`src/rtl/muxd_arb.sv`:
```
// muxd_arb: N-channel multiplexing arbiter with a single registered output stage.
//
// Ports:
//   clk       - single clock, all state updates on the rising edge
//   rst       - synchronous active-high reset
//   mode_in   - 0 = directed (sel_in picks the channel), 1 = round-robin
//   sel_in    - channel to select in directed mode
//   valid_in  - per-channel data valid
//   d_in      - per-channel data, packed [N-1:0][W-1:0]
//   ready_out - per-channel accept (one-hot or zero), combinational
//   m_out     - registered output word, reads 0 while valid_out is 0
//   ch_out    - channel that sourced m_out
//   valid_out - m_out/ch_out hold a word
//   ready_in  - downstream accept
//   err_out   - one-cycle pulse after a directed cycle with sel_in >= N and any valid_in
//   count_out - number of completed output transfers (wraps)
module muxd_arb #(
    parameter int N = 3,
    parameter int W = 16
) (
    input  logic                         clk,
    input  logic                         rst,
    input  logic                         mode_in,
    input  logic [$clog2(N)-1:0]         sel_in,
    input  logic [N-1:0]                 valid_in,
    input  logic [N-1:0][W-1:0]          d_in,
    output logic [N-1:0]                 ready_out,
    output logic [W-1:0]                 m_out,
    output logic [$clog2(N)-1:0]         ch_out,
    output logic                         valid_out,
    input  logic                         ready_in,
    output logic                         err_out,
    output logic [15:0]                  count_out
);

    localparam int          SW = $clog2(N);
    localparam int unsigned NU = N;

    logic [SW-1:0] ptr;
    logic [SW-1:0] gnt;
    logic          gnt_vld;
    logic [SW-1:0] ptr_nxt;
    logic          can_accept;
    logic          accept;
    logic          out_xfer;
    logic          err_cond;

    assign can_accept = !valid_out || ready_in;
    assign accept     = !rst && can_accept && gnt_vld;
    assign out_xfer   = valid_out && ready_in;
    assign err_cond   = !mode_in && (int'(sel_in) >= N) && (|valid_in);

    // Grant selection. The round-robin search walks offsets from the far end
    // down to zero so the last hit (closest to ptr) wins.
    always_comb begin
        int unsigned idx;
        gnt     = '0;
        gnt_vld = 1'b0;
        idx     = 0;
        if (mode_in) begin
            for (int unsigned k = NU; k > 0; k--) begin
                idx = (int'(ptr) + k - 1) % NU;
                if (valid_in[idx]) begin
                    gnt     = SW'(idx);
                    gnt_vld = 1'b1;
                end
            end
        end else if (int'(sel_in) < N) begin
            if (valid_in[sel_in]) begin
                gnt     = sel_in;
                gnt_vld = 1'b1;
            end
        end
    end

    always_comb begin
        ptr_nxt = SW'((int'(gnt) + 1) % NU);
    end

    always_comb begin
        ready_out = '0;
        if (accept) begin
            ready_out[gnt] = 1'b1;
        end
    end

    always_ff @(posedge clk) begin
        if (rst) begin
            ptr       <= '0;
            m_out     <= '0;
            ch_out    <= '0;
            valid_out <= 1'b0;
            err_out   <= 1'b0;
            count_out <= '0;
        end else begin
            err_out <= err_cond;
            if (out_xfer) begin
                count_out <= count_out + 16'd1;
            end
            if (accept) begin
                m_out     <= d_in[gnt];
                ch_out    <= gnt;
                valid_out <= 1'b1;
                if (mode_in) begin
                    ptr <= ptr_nxt;
                end
            end else if (out_xfer) begin
                // Drained with nothing to replace it: clear data so m_out reads 0.
                valid_out <= 1'b0;
                m_out     <= '0;
            end
        end
    end

endmodule

```
`config.mk`:
```
export PLATFORM = ihp-sg13g2
export DESIGN_NAME = muxd_arb
export DESIGN_NICKNAME = d
export VERILOG_FILES = /design/src/rtl/muxd_arb.sv
export SDC_FILE = /design/constraint.sdc
export NUM_CORES = 1
export LEC_CHECK = 0
export BUFFER_PORTS_ARGS = -buffer_cell sg13g2_buf_2
export CAP_MARGIN = 25
export CORE_ASPECT_RATIO = 0.6
export CORE_MARGIN = 17
export CORE_UTILIZATION = 30
export DETAILED_ROUTE_END_ITERATION = 16
export MAX_ROUTING_LAYER = Metal4
export SYNTH_ARGS = -nofsm -noshare
export SYNTH_HDL_FRONTEND = slang
export SYNTH_SLANG_ARGS = --single-unit
```
`constraint.sdc`:
```
create_clock -name clk -period 2.15 [get_ports clk]
set_input_delay 0.645 -clock clk [delete_from_list [all_inputs] [get_ports clk]]
set_output_delay 0.645 -clock clk [all_outputs]
set_load 0.01 [all_outputs]
```
==> results summary, run 1 <==
The flow ran to the end, and the final reports show no timing, DRC or antenna violations. The sequential-to-total area share from yosys stat is between 40% and 50%. The data arrival time of the worst path came out at 1.44 ns. The total standard cell area after synthesis is ~3900 µm². The maximum fanout encountered on the critical timing path came out at 5. The number of filler instances in the final layout is 794.

The worst setup path is launched from an input port. The count of cells along the worst hold path is 2. The number of buffers added by the clock tree synthesis step came out at 9.

Yosys attributes the largest share of cell area to sg13g2_dfrbpq_1 47%, sg13g2_a221oi_1 7.0%, sg13g2_o21ai_1 4.6%. The overall die height came out at 123 µm. The clock latency on the worst-skew pair is about 0.17 ns. The pin count of the biggest net entering global routing came out at 9. After synthesis, the largest area contributor takes up approximately 47% of total cell area. The launching instance or port of the critical path is sel_in[1]. The die outline area is about 22000 µm². The Metal4 layer wire length in the routed design is between 70 and 80 µm. The areal power density over the cells came out at 321 nW/µm². The relative slew slack came out at between 70% and 80%. The analysis attributes to cell leakage a power of roughly 450 nW. The sum of Metal3 wire segment lengths after detailed routing is 5140 µm. The initial detailed-routing violation count is a little over 90. The tree built by TritonCTS fans out to 38 sinks. The post-synthesis cell count is about 240.

The highest attainable clock frequency came out at roughly 0.48 GHz. The part of the cycle the worst path needs came out at a little over nine tenths. The worst register-to-register path ends at m_out[0]$_SDFFE_PP0P_. The global-route wire length before repair is 15200 µm. The flip-flop and latch count after synthesis is 38. After the last flow step, the layout net total stands at between 400 and 500. The maximum vdd ir drop is about 3.8 mV. For this block, wires on Metal2 add up to between 4000 and 5000 µm. The number of global-route vias before repair came out at 2321.

The most used flip-flop cell after synthesis is sg13g2_dfrbpq_1. The number of cells on the worst reg-to-reg path is 8. The number of maximum-capacitance violations came out at 0. The post-layout minimum cycle time is about 2.1 ns.

The pre-CTS worst setup slack came out at about 0.0056 ns. The number of pins with negative max-slew slack in the final report is 0. The detailed-placement wirelength estimate is 8130 µm.

After detailed routing, the number of remaining DRC violations is 0. The biggest area contributor in the post-synthesis netlist is sg13g2_dfrbpq_1. The post-route clock skew came out at between 0.001 and 0.0015 ns. The number of input and output port buffers inserted is 95. The post-route core utilization is 44.1%. CTS built an H-tree with a depth of 3. The width of the chip came out at about 180 µm.

The distinct cell type count after synthesis came out at 29. The placed instances occupy a cell area of 5100 µm². The clock transition time at the flip-flop clock pins of the worst setup and hold paths came out at 0.03 ns. The worst hold path begins at m_out[5]$_SDFFE_PP0P_.

The number of routed nets with antenna violations came out at 0. The number of max-fanout violations in the final report is 0. The number of hold buffers added after cts came out at 0. The critical path data required time is approximately 1.5 ns. Cells with a size suffix above 1 make up a little over a quarter of the layout. The effective utilization at floorplan is about a third. Tap insertion was completed with 0 tapcells. The number of antenna violations at the first check in global routing is 0. At the end of routability-driven placement, the weighted congestion stood at between 0.7 and 0.8.

Setup violations remaining at the end of the flow were counted as 0. The initialized floorplan defines 22 standard-cell rows. The most common cell in the synthesized netlist is sg13g2_dfrbpq_1.

The aggregate global routing overflow is 0. The worst setup path is of the input port to output port kind. The total vias in the final route came out at ~2100. The number of top-level pins came out at 96. The floorplan step defined a core boundary enclosing ~12000 µm². By count the netlist is led by 38 x sg13g2_dfrbpq_1, 22 x sg13g2_nor2_1, 21 x sg13g2_inv_1. The CTS tree is done. The relative area change from synthesis to final layout is 37.5%.

Counting along the longest clock path gives a buffer depth of 2. The worst setup path is captured at an output port. The per-instance average area after synthesis is 16.1 µm².

The worst hold path belongs to the class flop to flop. The number of diodes came out at 0. The Yosys warning count came out at 1. In this run the critical register-to-register path is launched from ptr[1]$_SDFFE_PP0P_.

The routed wirelength normalized by instance count came out at roughly 25 µm. The clock root buffer is sg13g2_buf_8. The overall routing resource usage is ~8.4%. Using the TritonRoute via totals, the vias-per-cell ratio works out to 5.29. The endpoint with the worst hold slack is m_out[5]$_SDFFE_PP0P_. In this run the register-to-register setup slack is roughly 0.70 ns. The total count of hold-check failures in the final report came out at 0. The final non-filler cell area came out at 5410 µm². The total detailed-routing wirelength is approximately 10000 µm. In the post-route analysis, the smallest setup slack over all paths is 0.0673 ns. At the pin with the least slew margin, the transition time is 0.538 ns. The first TritonRoute pass finished after 4 iterations.
-- through the flow --
stage | power (mW) | instances | TNS (ns) | hold WS (ns)
2_1_floorplan | 1.14 | 281 | 0 | 0.294
3_3_place_gp | 1.23 | 389 | 0 | 0.285
3_5_place_dp | 1.24 | 389 | 0 | 0.286
4_1_cts | 1.75 | 400 | 0 | 0.295
5_1_grt | 1.81 | 404 | -0.0132 | 0.309
6_report | 1.74 | 404 | 0 | 0.293
-- worst max-delay path, cell delays in order --
cell and delay, ns:
sg13g2_buf_8 0.06, sg13g2_nand2b_1 0.09, sg13g2_a221oi_1 0.29, sg13g2_and2_1 0.18
sg13g2_nand2_2 0.06, sg13g2_inv_2 0.04, sg13g2_buf_8 0.07
-- worst max path at each step --
stage	end	cells after the start
after CTS	ready_out[0]	6
after global placement	ready_out[0]	6
final	ready_out[1]	7
after detailed placement	ready_out[0]	6
after floorplan	ready_out[1]	7
after global routing	ready_out[2]	6
-- report_power, final --
part / internal [mW] / switching (mW) / total, mW
clock network: 0.310 / 0.193 / 0.503
logic: 0.0979 / 0.110 / 0.208
registers: 1.01 / 0.0156 / 1.03
total: 1.42 / 0.318 / 1.74
-- metal layers --
layer	GRT usage (%)	part of all wire, %	up-vias
Metal5	-	0	-
Metal4	0	0.73	0
Metal3	11.2	51	21
Metal2	13.3	48	944
Metal1	-	-	1172
-- final cells by class --
type	instances	area, µm²	area share, %
clock buffer	9	212	3.93
multi-input combinational	171	1820	33.7
clock inverter	2	10.9	0.201
timing repair buffer	125	1110	20.5
sequential	38	1860	34.4
tie	38	276	5.10
inverter	21	116	2.15
-- what timing repair did --
item,CTS,global route
endpoints found under the setup margin,0,3
setup buffers,0,4
gates resized for setup,0,6
-- cells in the final DEF, fill, tap and decap left out, drive strengths merged --
| cell type | Yosys | routed |
|---|---|---|
| a21o | 9 | 9 |
| a21oi | 4 | 4 |
| a221oi | 19 | 19 |
| a22oi | 1 | 1 |
| and2 | 11 | 11 |
| and4 | 2 | 2 |
| buf | 13 | 134 |
| dfrbpq | 38 | 38 |
| inv | 21 | 23 |
| nand2 | 10 | 10 |
| nand2b | 3 | 3 |
| nand3 | 8 | 8 |
| nand3b | 9 | 9 |
| nand4 | 14 | 14 |
| nor2 | 22 | 22 |
| nor2b | 15 | 15 |
| nor3 | 4 | 4 |
| nor4 | 3 | 3 |
| o21ai | 20 | 20 |
| or2 | 1 | 1 |
| tiehi | 1 | 38 |
| xnor2 | 5 | 5 |
| xor2 | 11 | 11 |
-- flip-flops by register name (all words and copies together), names as in the netlist --
name,count
ch_out,2
count_out,16
err_out,1
m_out,16
ptr,2
valid_out,1
-- logic make-up (layout without fill, tap and decap cells) --
group                  count (synthesis)  count (layout)  synth area share (%)
AND/OR/NAND/NOR                      102             102                  24.2
AO/OA/AOI/OAI                         53              53                  15.7
flip-flops                            38              38                  47.3
buffers and inverters                 34             157                  6.65
XOR/XNOR                              16              16                  5.91
other                                  1              38                 0.185
Note: power is estimated with default switching activity, not from simulation.
==> run 2: changes to the inputs <==
--- a/config.mk
+++ b/config.mk
@@ -12,6 +12,7 @@
 export CORE_UTILIZATION = 30
 export DETAILED_ROUTE_END_ITERATION = 16
 export MAX_ROUTING_LAYER = Metal4
+export PLACE_DENSITY = 0.52
 export SYNTH_ARGS = -nofsm -noshare
 export SYNTH_HDL_FRONTEND = slang
 export SYNTH_SLANG_ARGS = --single-unit
==> results summary, run 2 (synthesis gave the netlist of run 1 again) <==
The flow ran to the end, and the final reports show no timing, DRC or antenna violations. The final weighted congestion in routability-driven placement is roughly 0.68. Static timing analysis puts the maximum clock frequency at between 0.4 and 0.5 GHz. The total detailed-routing wirelength came out at 10200 µm. Before antenna repair, the detailed router went through 4 iterations.

The number of max-fanout violations in the final report is 0. The floorplan row count is 22. The detailed-placement wirelength estimate is between 8000 and 9000 µm. The number of global-route vias before repair came to roughly 2400.

The total vias in the final route came out at approximately 2100. With fillers left out, the area of the finished cells amounts to 5410 µm². The post-route clock skew is ~0.0032 ns. The combinational cell fraction of total power is about an eighth.

Counting along the longest clock path gives a buffer depth of 2. The number of buffer and inverter instances along the worst setup path came out at 3. Clock latency on the worst-skew pair, taken at its later pin, is 0.17 ns. In this run the static leakage power is about 450 nW. The areal power density over the cells came out at 321 nW/µm². The effective utilization at floorplan is between 30 and 40%. The launching element type of the critical path is an input port.

Headroom to the max-slew limit came out at between 70% and 80%. The clock drives 38 sinks. The clock transition time at the flip-flop clock pins of the worst setup and hold paths came out at around 0.030 ns.

The switching power share of the total came out at between 10% and 20%. The total count of hold-check failures in the final report is 0. For this run the aggregate overflow at the end of global routing stands at 0.

Registers are responsible for between 50% and 60% of the overall power. The overall die height came out at ~120 µm. The global-route wire length before repair came out at between 15000 and 20000 µm. Setup violations remaining at the end of the flow were counted as 0. The critical path data required time is around 1.5 ns. The kind of cell with the highest combined delay along the critical path is simple AND/OR/NAND/NOR gates. Setup repair after global routing could not meet its margin everywhere. For this run, the slowest stage of the critical path takes approximately 0.30 ns.

The largest registers in the layout are count_out (16), m_out (16). Walking the worst path, the cells encountered are buf_16 > nand2b_1 > a221oi_1 > and2_1 > nand2_2 > inv_1 > buf_2. The initial detailed-routing violation count is 82. The number of routed nets with antenna violations came out at 0. The post-layout minimum cycle time is 2.09 ns. The cell area after placement is 5110 µm². After detailed routing, the number of vias per cell comes to 5.27.

The setup slack after layout came out at slightly below 0.06 ns. The tightest min-delay check is of the flop to flop type. The maximum vdd ir drop is ~3.6 mV. The part of the cycle the worst path needs came out at 97.2%. The number of diodes is 0. The proportion of layout cells with a drive suffix above 1 came out at 27.4%. For this design, the slowest cell found on the critical path is sg13g2_a221oi_1.

The core region is approximately 12000 µm². The number of pins with negative max-slew slack in the final report came to 0. The pin count of the biggest net entering global routing is 9. The data arrival time of the worst path came out at between 1 and 1.5 ns.

The inserted tap cell count came out at 0. The tree is rooted in a sg13g2_buf_8. The total DRC errors in the routed layout is 0. The library cells used most frequently in the layout, excluding fill and tap cells, are 92 x sg13g2_buf_2, 38 x sg13g2_dfrbpq_1, 38 x sg13g2_tiehi.

The maximum fanout encountered on the critical timing path is 5. During placement, the flow inserted port buffers numbering 95. The clock share of power came out at 28.9%. The endpoint class of the critical path is an output port. The number of filler instances in the final layout came out at between 700 and 800.

The total net switching power is between 0.3 and 0.4 mW. The number of levels the H-tree was split into is 3. The die outline area is between 20000 and 25000 µm². Timing analysis after detailed placement gives a worst setup slack of around 0.019 ns. The routed wirelength normalized by instance count came out at between 20 and 30 µm.

The overall routing resource usage came out at 8.65%. Leaving out fill and tap cells, the most frequent cell in the layout is sg13g2_buf_2. The number of top-level pins came out at 96. The number of antenna violations at the first check in global routing came out at 0.

The start-to-end type of the worst setup path is input port to output port. The internal portion of the total power is 1.42 mW. TritonCTS built the clock tree. The final layout net count is approximately 460. The post-route total power came out at 1.74 mW. The measured slew at the worst slew-check pin is between 0.5 and 0.6 ns. The number of maximum-capacitance violations came out at 0.

The die is between 150 and 200 µm wide. The setup TNS came out at 0 ns. The number of buffers added by the clock tree synthesis step came out at 9. From synthesis to final layout, the design area changed by 37.7%.
## run 2: changes by cell type in the layout (fill, tap and decap cells not counted)
cell	before	now
sg13g2_nor2_1	22	21
sg13g2_inv_2	1	0
sg13g2_buf_1	30	28
sg13g2_inv_1	22	23
sg13g2_nor3_1	2	3
sg13g2_nor2_2	0	1
sg13g2_nor3_2	2	1
sg13g2_buf_16	0	1
sg13g2_buf_2	93	92
sg13g2_buf_8	11	10
sg13g2_buf_4	0	1
## run 2: metrics by stage
step                utilization [%]  instances  hold slack (ns)
floorplan                         -        281            0.294
global placement               41.7        390            0.292
detailed placement             41.7        390            0.288
CTS                            43.5        401            0.297
global route                   44.2        402            0.315
finish                         44.2        402            0.292
## run 2: per-layer routing
| metal | GRT usage [%] | routed length (µm) | vias to the layer above |
|---|---|---|---|
| Metal1 | - | - | 1171 |
| Metal2 | 12.9 | 4760 | 929 |
| Metal3 | 12.1 | 5330 | 19 |
| Metal4 | 0 | 55 | 0 |
| Metal5 | - | 0 | - |
## run 2: path summary, 6_finish.rpt
path	cells after the start	endpoint	slack, ns	from
setup reg to reg	8	m_out[13]$_SDFFE_PP0P_	0.74	ptr[1]$_SDFFE_PP0P_
hold / removal	2	m_out[14]$_SDFFE_PP0P_	0.29	m_out[14]$_SDFFE_PP0P_
hold reg to reg	2	m_out[14]$_SDFFE_PP0P_	0.29	m_out[14]$_SDFFE_PP0P_
setup / recovery	7	ready_out[1]	0.06	sel_in[1]
## run 2: cell type report
class,count,area [µm²],area share (%)
clock buffer,9,212,3.92
clock inverter,2,10.9,0.201
inverter,21,114,2.11
multi-input combinational,171,1820,33.6
sequential,38,1860,34.4
tie,38,276,5.10
timing repair buffer,123,1120,20.7
## run 2: worst reg2reg max path, delay by kind of cell (launching register included)
kind                   cells  stage delay [ns]
buffers and inverters      3             0.54
DFF                        1             0.20
AOI/OAI and AO/OA          3             0.30
and+or+nand+nor            2             0.23
## run 2: timing repair
| action | in CTS | in global routing |
|---|---|---|
| hold buffers | 0 | 0 |
| endpoints found under the hold margin | 0 | 0 |
| resized for setup | 0 | 7 |
| setup endpoints to repair | 0 | 3 |
| setup buffers | 0 | 1 |
## run 2: power groups by stage
stage                     clock network, mW  registers (mW)  logic [mW]
after floorplan                           0            1.04      0.0991
after global placement                    0            1.03       0.203
after detailed placement                  0            1.03       0.204
after CTS                             0.525            1.03       0.205
after global routing                  0.546            1.03       0.234
final                                 0.503            1.03       0.210
